<file path="config.mk">
export PLATFORM = asap7
export DESIGN_NAME = alu_sequencer
export DESIGN_NICKNAME = d
export VERILOG_FILES = /design/src/rtl/alu_seq_pkg.sv /design/src/rtl/alu_seq_regfile.sv /design/src/rtl/alu_sequencer.sv
export SDC_FILE = /design/constraint.sdc
export NUM_CORES = 1
export LEC_CHECK = 0
export BUFFER_PORTS_ARGS = -buffer_cell BUFx2_ASAP7_75t_R
export CAP_MARGIN = 40
export CORE_MARGIN = 2
export CORE_UTILIZATION = 55
export CORNER = TC
export DETAILED_ROUTE_END_ITERATION = 6
export HOLD_SLACK_MARGIN = 15.0
export PLACE_DENSITY_LB_ADDON = 0.12
export SYNTH_ARGS = -nofsm -noshare
export SYNTH_HDL_FRONTEND = slang
export SYNTH_HIERARCHICAL = 1
export SYNTH_MINIMUM_KEEP_SIZE = 0
export SYNTH_SLANG_ARGS = --single-unit
</file>
<file path="constraint.sdc">
# times in ps, capacitances in fF
create_clock -name clk -period 910 [get_ports clk]
set_clock_uncertainty 15 [all_clocks]
set_input_delay 182 -clock clk [delete_from_list [all_inputs] [get_ports clk]]
set_output_delay 182 -clock clk [all_outputs]
set_load 5 [all_outputs]
</file>
<file path="src/rtl/alu_seq_pkg.sv">
// alu_seq_pkg
// Shared definitions for the ALU sequencer.
//   - alu_op_e   : 3-bit ALU opcodes driven on alu_sel (OP_ADD .. OP_COMP)
//   - state_e    : sequencer FSM state encoding
//   - HALT_INSTR : the all-zero instruction word that stops the program
//   - IR_*       : instruction field bit positions, plus field extractors
package alu_seq_pkg;

  typedef enum logic [2:0] {
    OP_ADD  = 3'd0,
    OP_SUB  = 3'd1,
    OP_AND  = 3'd2,
    OP_OR   = 3'd3,
    OP_XOR  = 3'd4,
    OP_MUL  = 3'd5,
    OP_DIV  = 3'd6,
    OP_COMP = 3'd7
  } alu_op_e;

  typedef enum logic [2:0] {
    ST_IDLE      = 3'd0,
    ST_FETCH     = 3'd1,
    ST_DECODE    = 3'd2,
    ST_EXECUTE   = 3'd3,
    ST_WRITEBACK = 3'd4,
    ST_DONE      = 3'd5
  } state_e;

  localparam logic [7:0] HALT_INSTR = 8'h00;

  // Instruction layout: [7:5] opcode, [4:3] rd (source A and destination),
  // [2:1] rs (source B), [0] save.
  localparam int IR_OP_MSB = 7;
  localparam int IR_OP_LSB = 5;
  localparam int IR_RD_MSB = 4;
  localparam int IR_RD_LSB = 3;
  localparam int IR_RS_MSB = 2;
  localparam int IR_RS_LSB = 1;
  localparam int IR_SAVE   = 0;

  function automatic alu_op_e instr_op(input logic [7:0] ins);
    return alu_op_e'(ins[IR_OP_MSB:IR_OP_LSB]);
  endfunction

  function automatic logic [1:0] instr_rd(input logic [7:0] ins);
    return ins[IR_RD_MSB:IR_RD_LSB];
  endfunction

  function automatic logic [1:0] instr_rs(input logic [7:0] ins);
    return ins[IR_RS_MSB:IR_RS_LSB];
  endfunction

  function automatic logic instr_save(input logic [7:0] ins);
    return ins[IR_SAVE];
  endfunction

endpackage

</file>
<file path="src/rtl/alu_seq_regfile.sv">
// alu_seq_regfile
// Four 8-bit general registers with two asynchronous read ports and one
// synchronous write port. All entries clear on reset.
// Ports:
//   clk, reset          : clock, asynchronous active-high reset
//   we, waddr, wdata    : write strobe, index and value (takes effect at clk)
//   raddr_a / rdata_a   : read port A (combinational)
//   raddr_b / rdata_b   : read port B (combinational)
module alu_seq_regfile
  import alu_seq_pkg::*;
(
  input  logic       clk,
  input  logic       reset,
  input  logic       we,
  input  logic [1:0] waddr,
  input  logic [7:0] wdata,
  input  logic [1:0] raddr_a,
  output logic [7:0] rdata_a,
  input  logic [1:0] raddr_b,
  output logic [7:0] rdata_b
);

  logic [7:0] regs [4];

  genvar gi;
  generate
    for (gi = 0; gi < 4; gi++) begin : g_entry
      logic [7:0] entry_d;
      logic [7:0] entry_q;

      assign entry_d = (we && (waddr == 2'(gi))) ? wdata : entry_q;

      always_ff @(posedge clk or posedge reset) begin
        if (reset) begin
          entry_q <= '0;
        end else begin
          entry_q <= entry_d;
        end
      end

      assign regs[gi] = entry_q;
    end
  endgenerate

  assign rdata_a = regs[raddr_a];
  assign rdata_b = regs[raddr_b];

endmodule

</file>
<file path="src/rtl/alu_sequencer.sv">
// alu_sequencer
// Multi-cycle control unit that runs a short program from a synchronous
// instruction memory on an external combinational 8-bit ALU.
// Each non-HALT instruction takes FETCH, DECODE, EXECUTE, WRITEBACK;
// a HALT takes FETCH, DECODE, then DONE. Execution also stops after the
// instruction at PROG_LEN-1 (pc never wraps).
// Ports:
//   clk, reset                     : clock, asynchronous active-high reset
//   start                          : run from address 0 (IDLE only)
//   load_en, load_addr, load_data  : register-file preload (IDLE only)
//   imem_addr / imem_data          : instruction fetch, data one cycle later
//   alu_a, alu_b, alu_sel          : ALU operands/opcode, zero outside EXECUTE
//   alu_out, carry_out             : ALU result and flag
//   data_out, carry_flag           : last saved result and its carry
//   busy                           : high whenever not IDLE
//   done                           : one-cycle pulse when the program halts
// Optional build macro PERF_CNT_EN adds instr_count and cycle_count
// (saturating 16-bit counters, cleared on reset and on an accepted start).
module alu_sequencer
  import alu_seq_pkg::*;
#(
  parameter int PC_W     = 4,
  parameter int PROG_LEN = 16
) (
  input  logic            clk,
  input  logic            reset,
  input  logic            start,
  input  logic            load_en,
  input  logic [1:0]      load_addr,
  input  logic [7:0]      load_data,
  output logic [PC_W-1:0] imem_addr,
  input  logic [7:0]      imem_data,
  output logic [7:0]      alu_a,
  output logic [7:0]      alu_b,
  output logic [2:0]      alu_sel,
  input  logic [7:0]      alu_out,
  input  logic            carry_out,
  output logic [7:0]      data_out,
  output logic            carry_flag,
  output logic            busy,
`ifdef PERF_CNT_EN
  output logic [15:0]     instr_count,
  output logic [15:0]     cycle_count,
`endif
  output logic            done
);

  localparam logic [PC_W-1:0] LAST_PC = PC_W'(PROG_LEN - 1);

  state_e          state_q, state_d;
  logic [PC_W-1:0] pc_q, pc_d;
  logic [7:0]      ir_q, ir_d;
  logic [7:0]      res_q, res_d;
  logic            res_c_q, res_c_d;
  logic [7:0]      data_out_q, data_out_d;
  logic            carry_flag_q, carry_flag_d;
  logic            busy_q, busy_d;
  logic            done_q, done_d;
  logic [7:0]      alu_a_q, alu_a_d;
  logic [7:0]      alu_b_q, alu_b_d;
  alu_op_e         alu_sel_q, alu_sel_d;

  logic            rf_we;
  logic [1:0]      rf_waddr;
  logic [7:0]      rf_wdata;
  logic [7:0]      rf_rd_data;
  logic [7:0]      rf_rs_data;

  // Preloads only land in IDLE; result write-back only in WRITEBACK with
  // the save bit set. The two cases are mutually exclusive by state.
  always_comb begin
    rf_we    = 1'b0;
    rf_waddr = instr_rd(ir_q);
    rf_wdata = res_q;
    if (state_q == ST_IDLE) begin
      rf_we    = load_en;
      rf_waddr = load_addr;
      rf_wdata = load_data;
    end else if (state_q == ST_WRITEBACK) begin
      rf_we    = instr_save(ir_q);
    end
  end

  // Read ports are addressed from ir_d so that operands can be registered
  // on the DECODE->EXECUTE edge, in step with the instruction itself.
  alu_seq_regfile u_regfile (
    .clk     (clk),
    .reset   (reset),
    .we      (rf_we),
    .waddr   (rf_waddr),
    .wdata   (rf_wdata),
    .raddr_a (instr_rd(ir_d)),
    .rdata_a (rf_rd_data),
    .raddr_b (instr_rs(ir_d)),
    .rdata_b (rf_rs_data)
  );

  always_comb begin
    state_d      = state_q;
    pc_d         = pc_q;
    ir_d         = ir_q;
    res_d        = res_q;
    res_c_d      = res_c_q;
    data_out_d   = data_out_q;
    carry_flag_d = carry_flag_q;

    case (state_q)
      ST_IDLE: begin
        if (start) begin
          state_d = ST_FETCH;
          pc_d    = '0;
        end
      end
      ST_FETCH: begin
        state_d = ST_DECODE;
      end
      ST_DECODE: begin
        ir_d    = imem_data;
        state_d = (imem_data == HALT_INSTR) ? ST_DONE : ST_EXECUTE;
      end
      ST_EXECUTE: begin
        res_d   = alu_out;
        res_c_d = carry_out;
        state_d = ST_WRITEBACK;
      end
      ST_WRITEBACK: begin
        if (instr_save(ir_q)) begin
          data_out_d   = res_q;
          carry_flag_d = res_c_q;
        end
        if (pc_q == LAST_PC) begin
          state_d = ST_DONE;
        end else begin
          pc_d    = pc_q + PC_W'(1);
          state_d = ST_FETCH;
        end
      end
      ST_DONE: begin
        state_d = ST_IDLE;
      end
      default: begin
        state_d = ST_IDLE;
      end
    endcase

    // Status and ALU drive are decoded from the next state so they are
    // registered yet line up with the state they describe.
    busy_d    = (state_d != ST_IDLE);
    done_d    = (state_d == ST_DONE);
    alu_a_d   = (state_d == ST_EXECUTE) ? rf_rd_data : 8'h00;
    alu_b_d   = (state_d == ST_EXECUTE) ? rf_rs_data : 8'h00;
    alu_sel_d = (state_d == ST_EXECUTE) ? instr_op(ir_d) : OP_ADD;
  end

`ifdef PERF_CNT_EN
  logic [15:0] instr_count_q, instr_count_d;
  logic [15:0] cycle_count_q, cycle_count_d;

  always_comb begin
    instr_count_d = instr_count_q;
    cycle_count_d = cycle_count_q;
    if (state_q == ST_IDLE && start) begin
      instr_count_d = '0;
      cycle_count_d = '0;
    end else begin
      if (state_q == ST_WRITEBACK && instr_count_q != 16'hFFFF) begin
        instr_count_d = instr_count_q + 16'd1;
      end
      // busy_q mirrors the current state, so this counts busy cycles.
      if (busy_q && cycle_count_q != 16'hFFFF) begin
        cycle_count_d = cycle_count_q + 16'd1;
      end
    end
  end

  assign instr_count = instr_count_q;
  assign cycle_count = cycle_count_q;
`endif

  always_ff @(posedge clk or posedge reset) begin
    if (reset) begin
      state_q      <= ST_IDLE;
      pc_q         <= '0;
      ir_q         <= '0;
      res_q        <= '0;
      res_c_q      <= 1'b0;
      data_out_q   <= '0;
      carry_flag_q <= 1'b0;
      busy_q       <= 1'b0;
      done_q       <= 1'b0;
      alu_a_q      <= '0;
      alu_b_q      <= '0;
      alu_sel_q    <= OP_ADD;
`ifdef PERF_CNT_EN
      instr_count_q <= '0;
      cycle_count_q <= '0;
`endif
    end else begin
      state_q      <= state_d;
      pc_q         <= pc_d;
      ir_q         <= ir_d;
      res_q        <= res_d;
      res_c_q      <= res_c_d;
      data_out_q   <= data_out_d;
      carry_flag_q <= carry_flag_d;
      busy_q       <= busy_d;
      done_q       <= done_d;
      alu_a_q      <= alu_a_d;
      alu_b_q      <= alu_b_d;
      alu_sel_q    <= alu_sel_d;
`ifdef PERF_CNT_EN
      instr_count_q <= instr_count_d;
      cycle_count_q <= cycle_count_d;
`endif
    end
  end

  assign imem_addr  = pc_q;
  assign alu_a      = alu_a_q;
  assign alu_b      = alu_b_q;
  assign alu_sel    = alu_sel_q;
  assign data_out   = data_out_q;
  assign carry_flag = carry_flag_q;
  assign busy       = busy_q;
  assign done       = done_q;

endmodule

</file>
Yosys cells after proc, flatten, opt, wreduce, memory -nomap -nowiden

Index checks and enable logic that the tools add are counted.

Add/subtract/negate cells: 1
Order comparisons: 2
Equality and inequality tests: 12
Muxes and demuxes: 21
Bitwise operators: 2
Reductions and logical operators: 11

Operator list:

| cell                                           | count |
|---|---|
| two-way mux 8 bit                              | 8 |
| binary-select mux 8 bit (select 2 bit)         | 2 |
| case mux 3 bit (5 select lines)                | 1 |
| two-way mux 3 bit                              | 4 |
| == test 3 x 2 -> 1 bit (second input constant) | 3 |
| logical NOT 8 bit                              | 1 |
| two-way mux 4 bit                              | 2 |
| case mux 4 bit (2 select lines)                | 1 |
| == test 3 bit (second input constant)          | 2 |
| >= comparator 3 bit (second input constant)    | 2 |
| NOT 2 -> 3 bit                                 | 2 |
| adder 4 x 1 -> 4 bit (second input constant)   | 1 |
| == test 2 bit (second input constant)          | 2 |
| == test 4 bit (second input constant)          | 1 |
| logical AND 1 bit                              | 4 |
| != test 2 bit (second input constant)          | 2 |
| == test 3 x 1 -> 1 bit (second input constant) | 1 |
| logical NOT 3 bit                              | 1 |
| AND reduction 3 bit                            | 1 |
| nonzero test 3 bit                             | 1 |
| == test 2 x 1 -> 1 bit (second input constant) | 1 |
| logical NOT 2 bit                              | 1 |
| two-way mux 1 bit                              | 2 |
| two-way mux 2 bit                              | 1 |
| 2 further kinds                                | 2 |

Flip-flop bits (word level): 86
Input bits: 31
Word-level logic and storage cells: 66

Longest topological paths before layout

Gate-level depths: netlist of run 1.

Depth after elaboration: 7
Gate-level depth with buffers: 9
Mapped depth without buffers: 7

Cells and area by module

The synthesis of run 1 kept the hierarchy.

By module, submodules not included:

| module          | instances | cells an instance | area each (um^2) | sequential area each (um^2) |
|---|---|---|---|---|
| alu_sequencer   | 1         | 243               | 35.590           | 19.333 |
| alu_seq_regfile | 1         | 227               | 30.385           | 12.131 |

Least setup slack after synthesis of run 1

No wires, ideal clock.

Kind: input port to flip-flop
Start point: input imem_data[4]
End point: register alu_a_q[5] (netlist: alu_a[5])
Library setup time: 20.5 ps
Arrival time: 352.9 ps
Required time: 874.5 ps
Setup slack: 521.6 ps
Stages: 6
Path through: AND4x2 AO21x1 BUFx2 OA211x2 AO21x1 AND3x1

Cells in the longest elaborated chain, start to end: 6

RTL lines:

| item                                                  | RTL line              | source |
|---|---|---|
| start: declaration                                    | alu_sequencer.sv:32   | `input logic [7:0] imem_data,` |
| two-way mux 8 bit                                     | alu_sequencer.sv:107  | `case (state_q)` |
| net ir_d[4]                                           | alu_sequencer.sv:52   | `logic [7:0] ir_q, ir_d;` |
| NOT 2 -> 3 bit (implied by the code)                  | alu_seq_regfile.sv:45 | `assign rdata_a = regs[raddr_a];` |
| binary-select mux 8 bit (select 2 bit)                | alu_seq_regfile.sv:45 |  |
| two-way mux 8 bit (implied by the code) (2 in series) | alu_seq_regfile.sv:45 |  |
| net rf_rd_data[5]                                     | alu_sequencer.sv:66   | `logic [7:0] rf_rd_data;` |
| two-way mux 8 bit                                     | alu_sequencer.sv:150  | `alu_a_d = (state_d == ST_EXECUTE) ? rf_rd_data : 8'h00;` |
| net alu_a_d[5]                                        | alu_sequencer.sv:59   | `logic [7:0] alu_a_q, alu_a_d;` |
| end signal: assignment                                | alu_sequencer.sv:208  | `alu_a_q <= alu_a_d;` |
| end: declaration                                      | alu_sequencer.sv:59   |  |

The timed path passes the listed nets, and every way through them passes these cells. The select of a mux whose other input is x is not followed.
A chain may end at the register's enable or synchronous reset.

Final worst setup path of run 1

Start point: register state_q[2]
End point: register u_regfile.g_entry[2].entry_q[1]

Cells in the longest elaborated chain, start to end: 4

RTL lines:

| item                     | RTL line              | source |
|---|---|---|
| start: declaration       | alu_sequencer.sv:50   | `state_e state_q, state_d;` |
| start signal: assignment | alu_sequencer.sv:199  | `state_q <= state_d;` |
| == test 3 bit            | alu_sequencer.sv:79   | `end else if (state_q == ST_WRITEBACK) begin` |
| two-way mux 1 bit        | alu_sequencer.sv:79   |  |
| two-way mux 1 bit *      | alu_sequencer.sv:75   | `if (state_q == ST_IDLE) begin` |
| net rf_we                | alu_sequencer.sv:63   | `logic rf_we;` |
| logical AND 1 bit *      | alu_seq_regfile.sv:31 | `assign entry_d = (we && (waddr == 2'(gi))) ? wdata : entry_q;` |
| end signal: assignment   | alu_seq_regfile.sv:37 | `entry_q <= entry_d;` |
| end: declaration         | alu_seq_regfile.sv:29 | `logic [7:0] entry_q;` |

The timed path passes the listed nets; every way through them passes the cells marked *.

==> results of run 1 <==
-- routing by layer --
metal | up-vias | track usage [%]
M7 | - | 0
M6 | 0 | 0
M5 | 0 | 2.30
M4 | 36 | 2.35
M3 | 317 | 12.2
M2 | 2403 | 17.5
M1 | 1744 | -
-- cell usage in the layout (no fill, tap or decap), types with 2 or more instances in the layout --
cell type    count
DFFASRHQNx1     83
TIEHIx1         83
AOI21x1         17
OR4x1           21
AND3x4           2
OA21x2          45
OA211x2         18
INVx2            6
BUFx10           3
AO21x1          47
OR4x2           11
BUFx2           64
AND2x2           4
BUFx8            2
BUFx3            2
INVx3            3
NAND2x1         27
AND4x1          13
BUFx4            9
INVx1           77
AND3x1          19
NOR2x1          27
OR3x1            4
-- flip-flops by register name (all words and copies together) (netlist names) --
register and flops:
alu_b 8, alu_sel 3, res_c_q 1, carry_flag 1, ir_q 5, busy 1
alu_a 8, done 1, u_regfile/g_entry.entry_q 32, imem_addr 4, res_q 8, state_q 3
data_out 8
-- per-stage QoR --
stage	util, %	cell area, sq um
floorplan	-	69.5
global placement	64.1	73.2
detailed placement	64.4	73.6
CTS	65.9	75.3
global route	65.9	75.3
finish	65.9	75.3
-- layout make-up --
| cell class | instances | area share [%] |
|---|---|---|
| clock inverters | 3 | 0.329 |
| flip-flops and latches | 83 | 41.8 |
| tie cells | 83 | 4.82 |
| repair buffers | 68 | 6.97 |
| inverters | 84 | 5.03 |
| clock buffers | 12 | 1.95 |
| multi-input cells | 269 | 36.1 |
| well taps | 78 | 3.02 |
-- how the worst max path moves through the flow --
stage | slack (ps) | to
after floorplan | 522 | alu_a[5]
after global placement | 374 | alu_b[1]
after detailed placement | 374 | u_regfile/g_entry[2].entry_q[5]
after CTS | 372 | u_regfile/g_entry[2].entry_q[3]
after global routing | 342 | u_regfile/g_entry[2].entry_q[2]
final | 365 | u_regfile/g_entry[2].entry_q[1]
-- cells by family (layout without fill, tap and decap cells) --
group	count (synthesis)	in the layout
AOI/OAI and AO/OA	133	133
buffers and inverters	116	167
DFF	83	83
other	2	83
and+or+nand+nor	136	136
-- power breakdown --
group / switching, mW / internal (mW)
logic: 0.213 / 0.164
clock network: 0.0360 / 0.0313
registers: 0.0410 / 0.176
==> impl_metrics.py, run 1 <==
metrics = {
    "floorplan": {
        "rows": 39,
        "initial_core_util_pct": 57.7,
        "die_height_um": 15.0,
        "die_w_um": 15.0,
        "die_area_sq_um": 224,
        "core_area_sq_um": 114,
        "ios": 65,
    },
    "synth": {
        "synth-compound-area-share_pct": 20.7,
        "synth.distinct_cells": 36,
        "ys.flop_type": "DFFASRHQNx1",
        "synth.area.top_cells": "DFFASRHQNx1 48%, OA21x2 7.0%, AO21x1 6.2%",
        "yosysTopAreaCell": "DFFASRHQNx1",
        "synth_xor_area_share_pct": 0,
        "ys_seq_area_share_pct": 47.7,
        "synth_common_cells": "83 x DFFASRHQNx1, 78 x INVx1, 47 x AO21x1",
        "synth_comb_area_leader": "compound AO/OA/AOI/OAI gates",
        "syn_area_sq_um": 66.0,
        "avgSynthCellArea_sq_um": 0.140,
        "yosysWarnings": 33,
        "ys_seq_elements": 83,
        "ys_async_sr_fraction_pct": 100,
        "synth_top_area_share_pct": 47.7,
        "synth_fa_ha_area_share_pct": 0,
        "yosysMostFrequentCell": "DFFASRHQNx1",
        "synthSimpleGateAreaFrac_pct": 20.5,
        "netlist_instances": 470,
    },
    "global_route": {
        "grt_first_pass_wirelength_mm": 2.08,
        "grt.total_usage_pct": 6.96,
        "grt_pass1_vias": 4016,
        "grt.overflow.total": 0,
        "grt_max_degree": 52,
    },
    "routing": {
        "drt-total-wl_mm": 1.27,
        "wl_per_cell_um": 1.87,
        "via_per_inst": 6.62,
        "final_antenna_net_count": 0,
        "wl_m3_um": 571,
        "drt_iter0_drc": 112,
        "top_layer": "M5",
        "m4_length_um": 175,
        "vias": 4500,
        "drcViolationCount": 0,
        "dr.pass1.iters": 3,
        "drt-m2-wl_um": 486,
    },
    "cts": {
        "numCtsBuffers": 9,
        "cts_buffer_depth": 2,
        "clk_latency_ps": 65,
        "post_cts_resized": 0,
        "cts_tree": "built",
        "path_clk_slew_ps": 25,
        "post-cts-setup-buffers": 0,
        "cts-root-buf": "BUFx4",
        "cts.sinks": 83,
        "cts_hold_buf": 0,
        "h-tree-depth": 3,
    },
    "critical_path": {
        "worst-setup-path-type": "reg2reg",
        "crit_slowest_cell": "DFFASRHQNx1",
        "r2r_setup_slack_ps": 365,
        "cp_data_arrival_time_ps": 573,
        "crit_buf_inv": 2,
        "cp_num_cells": 6,
        "cp_data_required_time_ps": 938,
        "r2r_start": "state_q[2]",
        "cp_max_fo": 22,
        "crit_path_end_kind": "flop",
        "path_delay_family": "buffers and inverters",
        "cp-start-kind": "flop",
        "crit_path_start": "state_q[2]",
        "crit_chain": "INVx1 -> AND3x1 -> AO21x1 -> INVx2 -> OR3x1 -> AOI21x1",
        "r2r-end": "u_regfile/g_entry[2].entry_q[1]",
        "reg2regPathDepth": 6,
        "critPathMaxStageDelay_ps": 120,
    },
    "power_and_ir_drop": {
        "leakagePower_nw": 48.6,
        "p_total_mw": 0.662,
        "ir_drop_mv": 4.06,
        "power.density_nw_per_um2": 8790,
    },
    "place": {
        "placed_cells": 665,
        "dpl_worst_slack_ps": 374,
        "port_buffers": 64,
        "gp_congestion": 0.550,
        "place_hpwl_um": 990,
    },
    "sta": {
        "whs_ps": 50.2,
        "layout_setup_ws_ps": 365,
        "fmax_mhz": 1840,
        "slew_headroom_pct": 36.1,
        "maxSlewViolCount": 0,
        "fin_crit_ps": 545,
        "min_period_over_period_pct": 59.8,
        "setup_tns_ps": 0,
        "rsz0062_at_grt": "false",
        "setup_viol": 0,
        "tightest_slew_ps": 204,
        "hold_viol_final": 0,
    },
    "job": {
        "maxCapViolCount": 0,
    },
    "worst_hold_path": {
        "whs_path_depth": 1,
        "min_to": "u_regfile/g_entry[2].entry_q[6]",
        "hold_class": "reg2reg",
        "hp-start": "u_regfile/g_entry[2].entry_q[6]",
    },
    "run_status": {
        "outcome": "finished clean",
    },
    "final_layout": {
        "final-seq-area_sq_um": 31.5,
        "antenna_cells": 0,
        "fill_cells": 628,
        "fin_nets": 629,
        "drive_gt1_share_pct": 29.7,
        "fin_cells": 680,
        "syn_to_final_growth_pct": 14.2,
        "multi_input_area_sq_um": 27.2,
    },
}
Note: power is estimated with default switching activity, not from simulation.
==> run 2: changes to the inputs <==
Clock period 910 ps to 530 ps, I/O delays scaled along.
==> run 2 against run 1 <==
Net effect:
- die area unchanged
- fmax increased by 27%
- critical path depth unchanged
- global-route usage is 0.054 points higher
- clock power up 84%
- highest routed layer unchanged
==> impl_metrics.py, run 2 (synthesis gave the netlist of run 1 again) <==
metrics = {
    "run_status": {
        "outcome": "finished clean",
    },
    "floorplan": {
        "rows": 39,
        "die_height_um": 15.0,
        "ios": 65,
        "core_area_sq_um": 114,
        "die_w_um": 15.0,
        "initial_core_util_pct": 57.7,
        "die_area_sq_um": 224,
    },
    "place": {
        "placed_area_sq_um": 74.1,
        "dpl_worst_slack_ps": 106,
        "place_hpwl_mm": 1.02,
        "gp_congestion": 0.551,
        "placed_cells": 672,
        "port_buffers": 64,
    },
    "sta": {
        "slew_headroom_pct": 52.0,
        "setup_viol": 0,
        "layout_setup_ws_ps": 102,
        "setup_tns_ps": 0,
        "tightest_slew_ps": 153,
        "min_period_over_period_pct": 80.7,
        "whs_ps": 42.7,
        "rsz0062_at_grt": "false",
        "fin_crit_ps": 428,
        "fmax_mhz": 2340,
        "maxSlewViolCount": 0,
        "hold_viol_final": 0,
    },
    "power_and_ir_drop": {
        "p_clk_share_pct": 10.8,
        "p_total_mw": 1.15,
        "power.density_nw_per_um2": 15100,
        "pwr-share-comb_pct": 57.7,
        "pwr-share-seq_pct": 31.5,
        "p_int_mw": 0.650,
        "ir_drop_mv": 7.60,
        "switching_share_pct": 43.5,
        "leakagePower_nw": 49.6,
        "p_sw_mw": 0.500,
    },
    "critical_path": {
        "worst-setup-path-type": "reg2reg",
        "crit_path_end_kind": "flop",
        "cp_data_arrival_time_ps": 457,
        "cp_max_fo": 19,
        "reg2regPathDepth": 6,
        "cp_data_required_time_ps": 559,
        "cp-start-kind": "flop",
    },
    "final_layout": {
        "final_core_util_pct": 66.5,
        "fin_nets": 636,
        "largest_register": "u_regfile/g_entry.entry_q",
        "fin_cells": 687,
        "largest_reg_flops": 32,
        "final_cell_area_sq_um": 76.0,
        "drive_gt1_share_pct": 30.5,
        "antenna_cells": 0,
        "syn_to_final_growth_pct": 15.2,
        "final_cell_mix": "83 x DFFASRHQNx1, 83 x TIEHIx1, 77 x INVx1",
    },
    "worst_hold_path": {
        "hold_class": "in2async",
    },
    "global_route": {
        "grt_max_degree": 34,
        "grt.total_usage_pct": 7.01,
        "grt_pass1_vias": 4086,
        "grt.overflow.total": 0,
        "grt_first_pass_wirelength_mm": 2.10,
    },
    "cts": {
        "post-cts-setup-buffers": 0,
        "cts_tree": "built",
        "clk_latency_ps": 64,
        "cts_hold_buf": 0,
        "path_clk_slew_ps": 25,
        "cts_buffer_depth": 2,
        "cts-root-buf": "BUFx4",
        "cts.sinks": 83,
        "numCtsBuffers": 9,
        "h-tree-depth": 3,
        "post_cts_resized": 0,
    },
    "job": {
        "maxCapViolCount": 0,
    },
    "routing": {
        "m4_length_um": 159,
        "final_antenna_net_count": 0,
        "wl_m3_um": 576,
        "via_per_inst": 6.68,
        "dr.pass1.iters": 3,
        "drcViolationCount": 0,
        "drt-total-wl_mm": 1.28,
        "drt-m2-wl_um": 504,
        "drt_iter0_drc": 173,
        "wl_per_cell_um": 1.87,
        "vias": 4588,
    },
}
## run 2: cell count changes in the layout (fill, tap and decap cells not counted)
| cell | before | now |
|---|---|---|
| INVx3 | 3 | 2 |
| BUFx3 | 2 | 9 |
| BUFx6f | 0 | 2 |
| BUFx8 | 2 | 1 |
## run 2: area by class of cell
cell class | count | area, sq um
fill | 645 | 38.3
sequential | 83 | 31.5
multi-input combinational | 269 | 27.2
timing repair buffer | 75 | 5.74
inverter | 84 | 3.79
tie | 83 | 3.63
tap | 78 | 2.27
clock buffer | 13 | 1.71
clock inverter | 2 | 0.175
## run 2: metal layers
layer	track usage, %	up-vias	share of wire (%)
M7	0	-	0
M6	0	0	0
M5	2.34	0	3.4
M4	2.23	41	12
M3	12.4	317	45
M2	17.7	2473	39
M1	-	1757	-
## run 2: power groups by stage
| stage | Clock [mW] | Sequential (mW) | Combinational [mW] |
|---|---|---|---|
| after global routing | 0.131 | 0.367 | 0.699 |
| final | 0.124 | 0.362 | 0.664 |
| after global placement | 0 | 0.366 | 0.656 |
| after CTS | 0.125 | 0.362 | 0.664 |
| after floorplan | 0 | 0.352 | 0.621 |
| after detailed placement | 0 | 0.368 | 0.662 |
## run 2: final timing paths
check                                                start                              end  slack [ps]
max                                             state_q[0]  u_regfile/g_entry[2].entry_q[3]         102
min                                                  reset  u_regfile/g_entry[1].entry_q[2]          43
max reg2reg                                     state_q[0]  u_regfile/g_entry[2].entry_q[3]         102
min reg2reg                u_regfile/g_entry[2].entry_q[6]  u_regfile/g_entry[2].entry_q[6]          53
max in group asynchronous                            reset                         alu_b[6]         339
min in group clk                              imem_data[7]                       alu_sel[2]          44
## run 2: critical path: stages, from the launching register on
cell	delay, ps
DFFASRHQNx1	97
AND3x1	49
BUFx3	43
AO21x1	74
INVx2	38
OR3x1	65
AOI21x1	21
==> run 3: changes to the inputs <==
Settings changed: CORE_UTILIZATION 55 to 53.
Clock period 530 ps to 380 ps, I/O delays scaled along.
==> run 3 against run 2 <==
Net effect:
- critical path depth is 2 higher
- routed wire length is 2.0% higher
- global-route usage hardly changed
- sequential cell count stayed put
- fmax is 22% higher
- sequential share of layout area is 0.17 points lower
- via count is 0.74% higher
- die area is 2.8% higher
- sequential power is 37% higher
- design area is 0.42% higher
- critical path type unchanged
- largest cell class unchanged
==> impl_metrics.py, run 3 (synthesis gave the netlist of run 1 again) <==
metrics = {
    "run_status": {
        "outcome": "finished clean",
    },
    "routing": {
        "vias": 4622,
        "drt_iter0_drc": 136,
        "final_antenna_net_count": 0,
        "via_per_inst": 6.65,
        "wl_per_cell_um": 1.88,
        "dr.pass1.iters": 3,
        "drcViolationCount": 0,
        "drt-total-wl_mm": 1.31,
    },
    "sta": {
        "setup_tns_ps": 0,
        "min_period_over_period_pct": 92.3,
        "hold_viol_final": 0,
        "setup_viol": 0,
        "rsz0062_at_grt": "false",
        "fmax_mhz": 2850,
        "maxSlewViolCount": 0,
        "fin_crit_ps": 351,
        "slew_headroom_pct": 23.9,
        "tightest_slew_ps": 244,
        "whs_ps": 25.9,
    },
    "power_and_ir_drop": {
        "leakagePower_nw": 49.9,
        "p_total_mw": 1.60,
        "ir_drop_mv": 11.7,
        "power.density_nw_per_um2": 21000,
    },
    "final_layout": {
        "final_cell_mix": "83 x DFFASRHQNx1, 83 x TIEHIx1, 77 x INVx1",
        "antenna_cells": 0,
        "largest_register": "u_regfile/g_entry.entry_q",
        "syn_to_final_growth_pct": 15.7,
        "largest_reg_flops": 32,
        "final_core_util_pct": 63.8,
        "fill_cells": 675,
        "fin_nets": 641,
        "drive_gt1_share_pct": 31.2,
    },
    "global_route": {
        "grt_pass1_vias": 4079,
        "grt_max_degree": 52,
        "grt.overflow.total": 0,
        "grt_first_pass_wirelength_mm": 2.08,
        "grt.total_usage_pct": 7.00,
    },
    "cts": {
        "cts_buffer_depth": 2,
        "numCtsBuffers": 9,
        "cts-root-buf": "BUFx4",
        "clk_latency_ps": 64,
        "path_clk_slew_ps": 23,
        "h-tree-depth": 3,
        "cts.sinks": 83,
        "post-cts-setup-buffers": 0,
        "cts_tree": "built",
    },
    "critical_path": {
        "worst-setup-path-type": "reg2reg",
        "crit_chain": "BUFx3 -> AND2x4 -> AND3x1 -> AO21x1 -> BUFx3 -> NAND2x2 -> NOR2x2 -> AOI21x1",
        "cp_data_arrival_time_ps": 380,
        "path_delay_family": "simple AND/OR/NAND/NOR gates",
        "crit_path_end_kind": "flop",
        "crit_top_cell": "BUFx3",
        "crit_slowest_cell": "DFFASRHQNx1",
        "cp_data_required_time_ps": 410,
        "critPathMaxStageDelay_ps": 71,
        "cp_max_fo": 17,
        "crit_buf_inv": 2,
        "cp-start-kind": "flop",
    },
    "place": {
        "place_hpwl_mm": 1.02,
        "port_buffers": 64,
        "gp_congestion": 0.551,
    },
    "worst_hold_path": {
        "hold_class": "in2reg",
    },
    "floorplan": {
        "initial_core_util_pct": 55.2,
        "core_area_sq_um": 120,
        "rows": 40,
        "die_area_sq_um": 230,
        "ios": 65,
        "die_w_um": 15.2,
        "die_height_um": 15.2,
    },
    "job": {
        "maxCapViolCount": 0,
    },
}
## run 3: layer usage
layer / wire length, um / vias up / track usage, %
M5: 47 / 0 / 2.73
M2: 519 / 2514 / 16.9
M1: - / 1768 / -
M7: 0 / - / 0
M3: 591 / 300 / 12.6
M4: 148 / 40 / 2.34
M6: 0 / 0 / 0
## run 3: metrics by stage
stage,cell area (sq um),instances,worst slack [ps]
6_report,76.3,695,29.4
5_1_grt,76.3,695,17.5
4_1_cts,76.3,695,32.6
3_5_place_dp,74.4,676,29.9
3_3_place_gp,74.4,676,36.6
2_1_floorplan,69.5,551,41.9
## run 3: worst paths after layout
check	startpoint	to	cells after the start	slack [ps]
max	state_q[0]	u_regfile/g_entry[1].entry_q[5]	8	29
max in group asynchronous	reset	alu_a[1]	2	248
min	start	state_q[0]	3	26
min in group asynchronous	reset	u_regfile/g_entry[0].entry_q[0]	3	29
min reg2reg	u_regfile/g_entry[2].entry_q[6]	u_regfile/g_entry[2].entry_q[6]	1	51
max reg2reg	state_q[0]	u_regfile/g_entry[1].entry_q[5]	8	29
## run 3: timing repair
item                      4_1_cts  5_1_grt
hold endpoints to repair        3        0
resized for setup               0        0
hold buffers                    3        0
## run 3: area by class of cell
type                            instances  area (sq um)  share of cell area (%)
Clock buffer                           13          1.44                    1.89
Timing Repair Buffer                   80          6.20                    8.12
Sequential cell                        83          31.5                    41.2
Clock inverter                          3         0.248                   0.325
Tap cell                               80          2.33                    3.06
Tie cell                               83          3.63                    4.76
Multi-Input combinational cell        269          27.2                    35.7
Inverter                               84          3.79                    4.97
## run 3: power breakdown
part           switching [mW]  internal, mW
Clock                  0.0871        0.0710
Sequential             0.0722         0.422
Combinational           0.543         0.409
Total                   0.702         0.902
## run 3: worst min-delay path, stage by stage
cell,delay (ps)
BUFx2,19
OAI21x1,15
NAND2x1,10
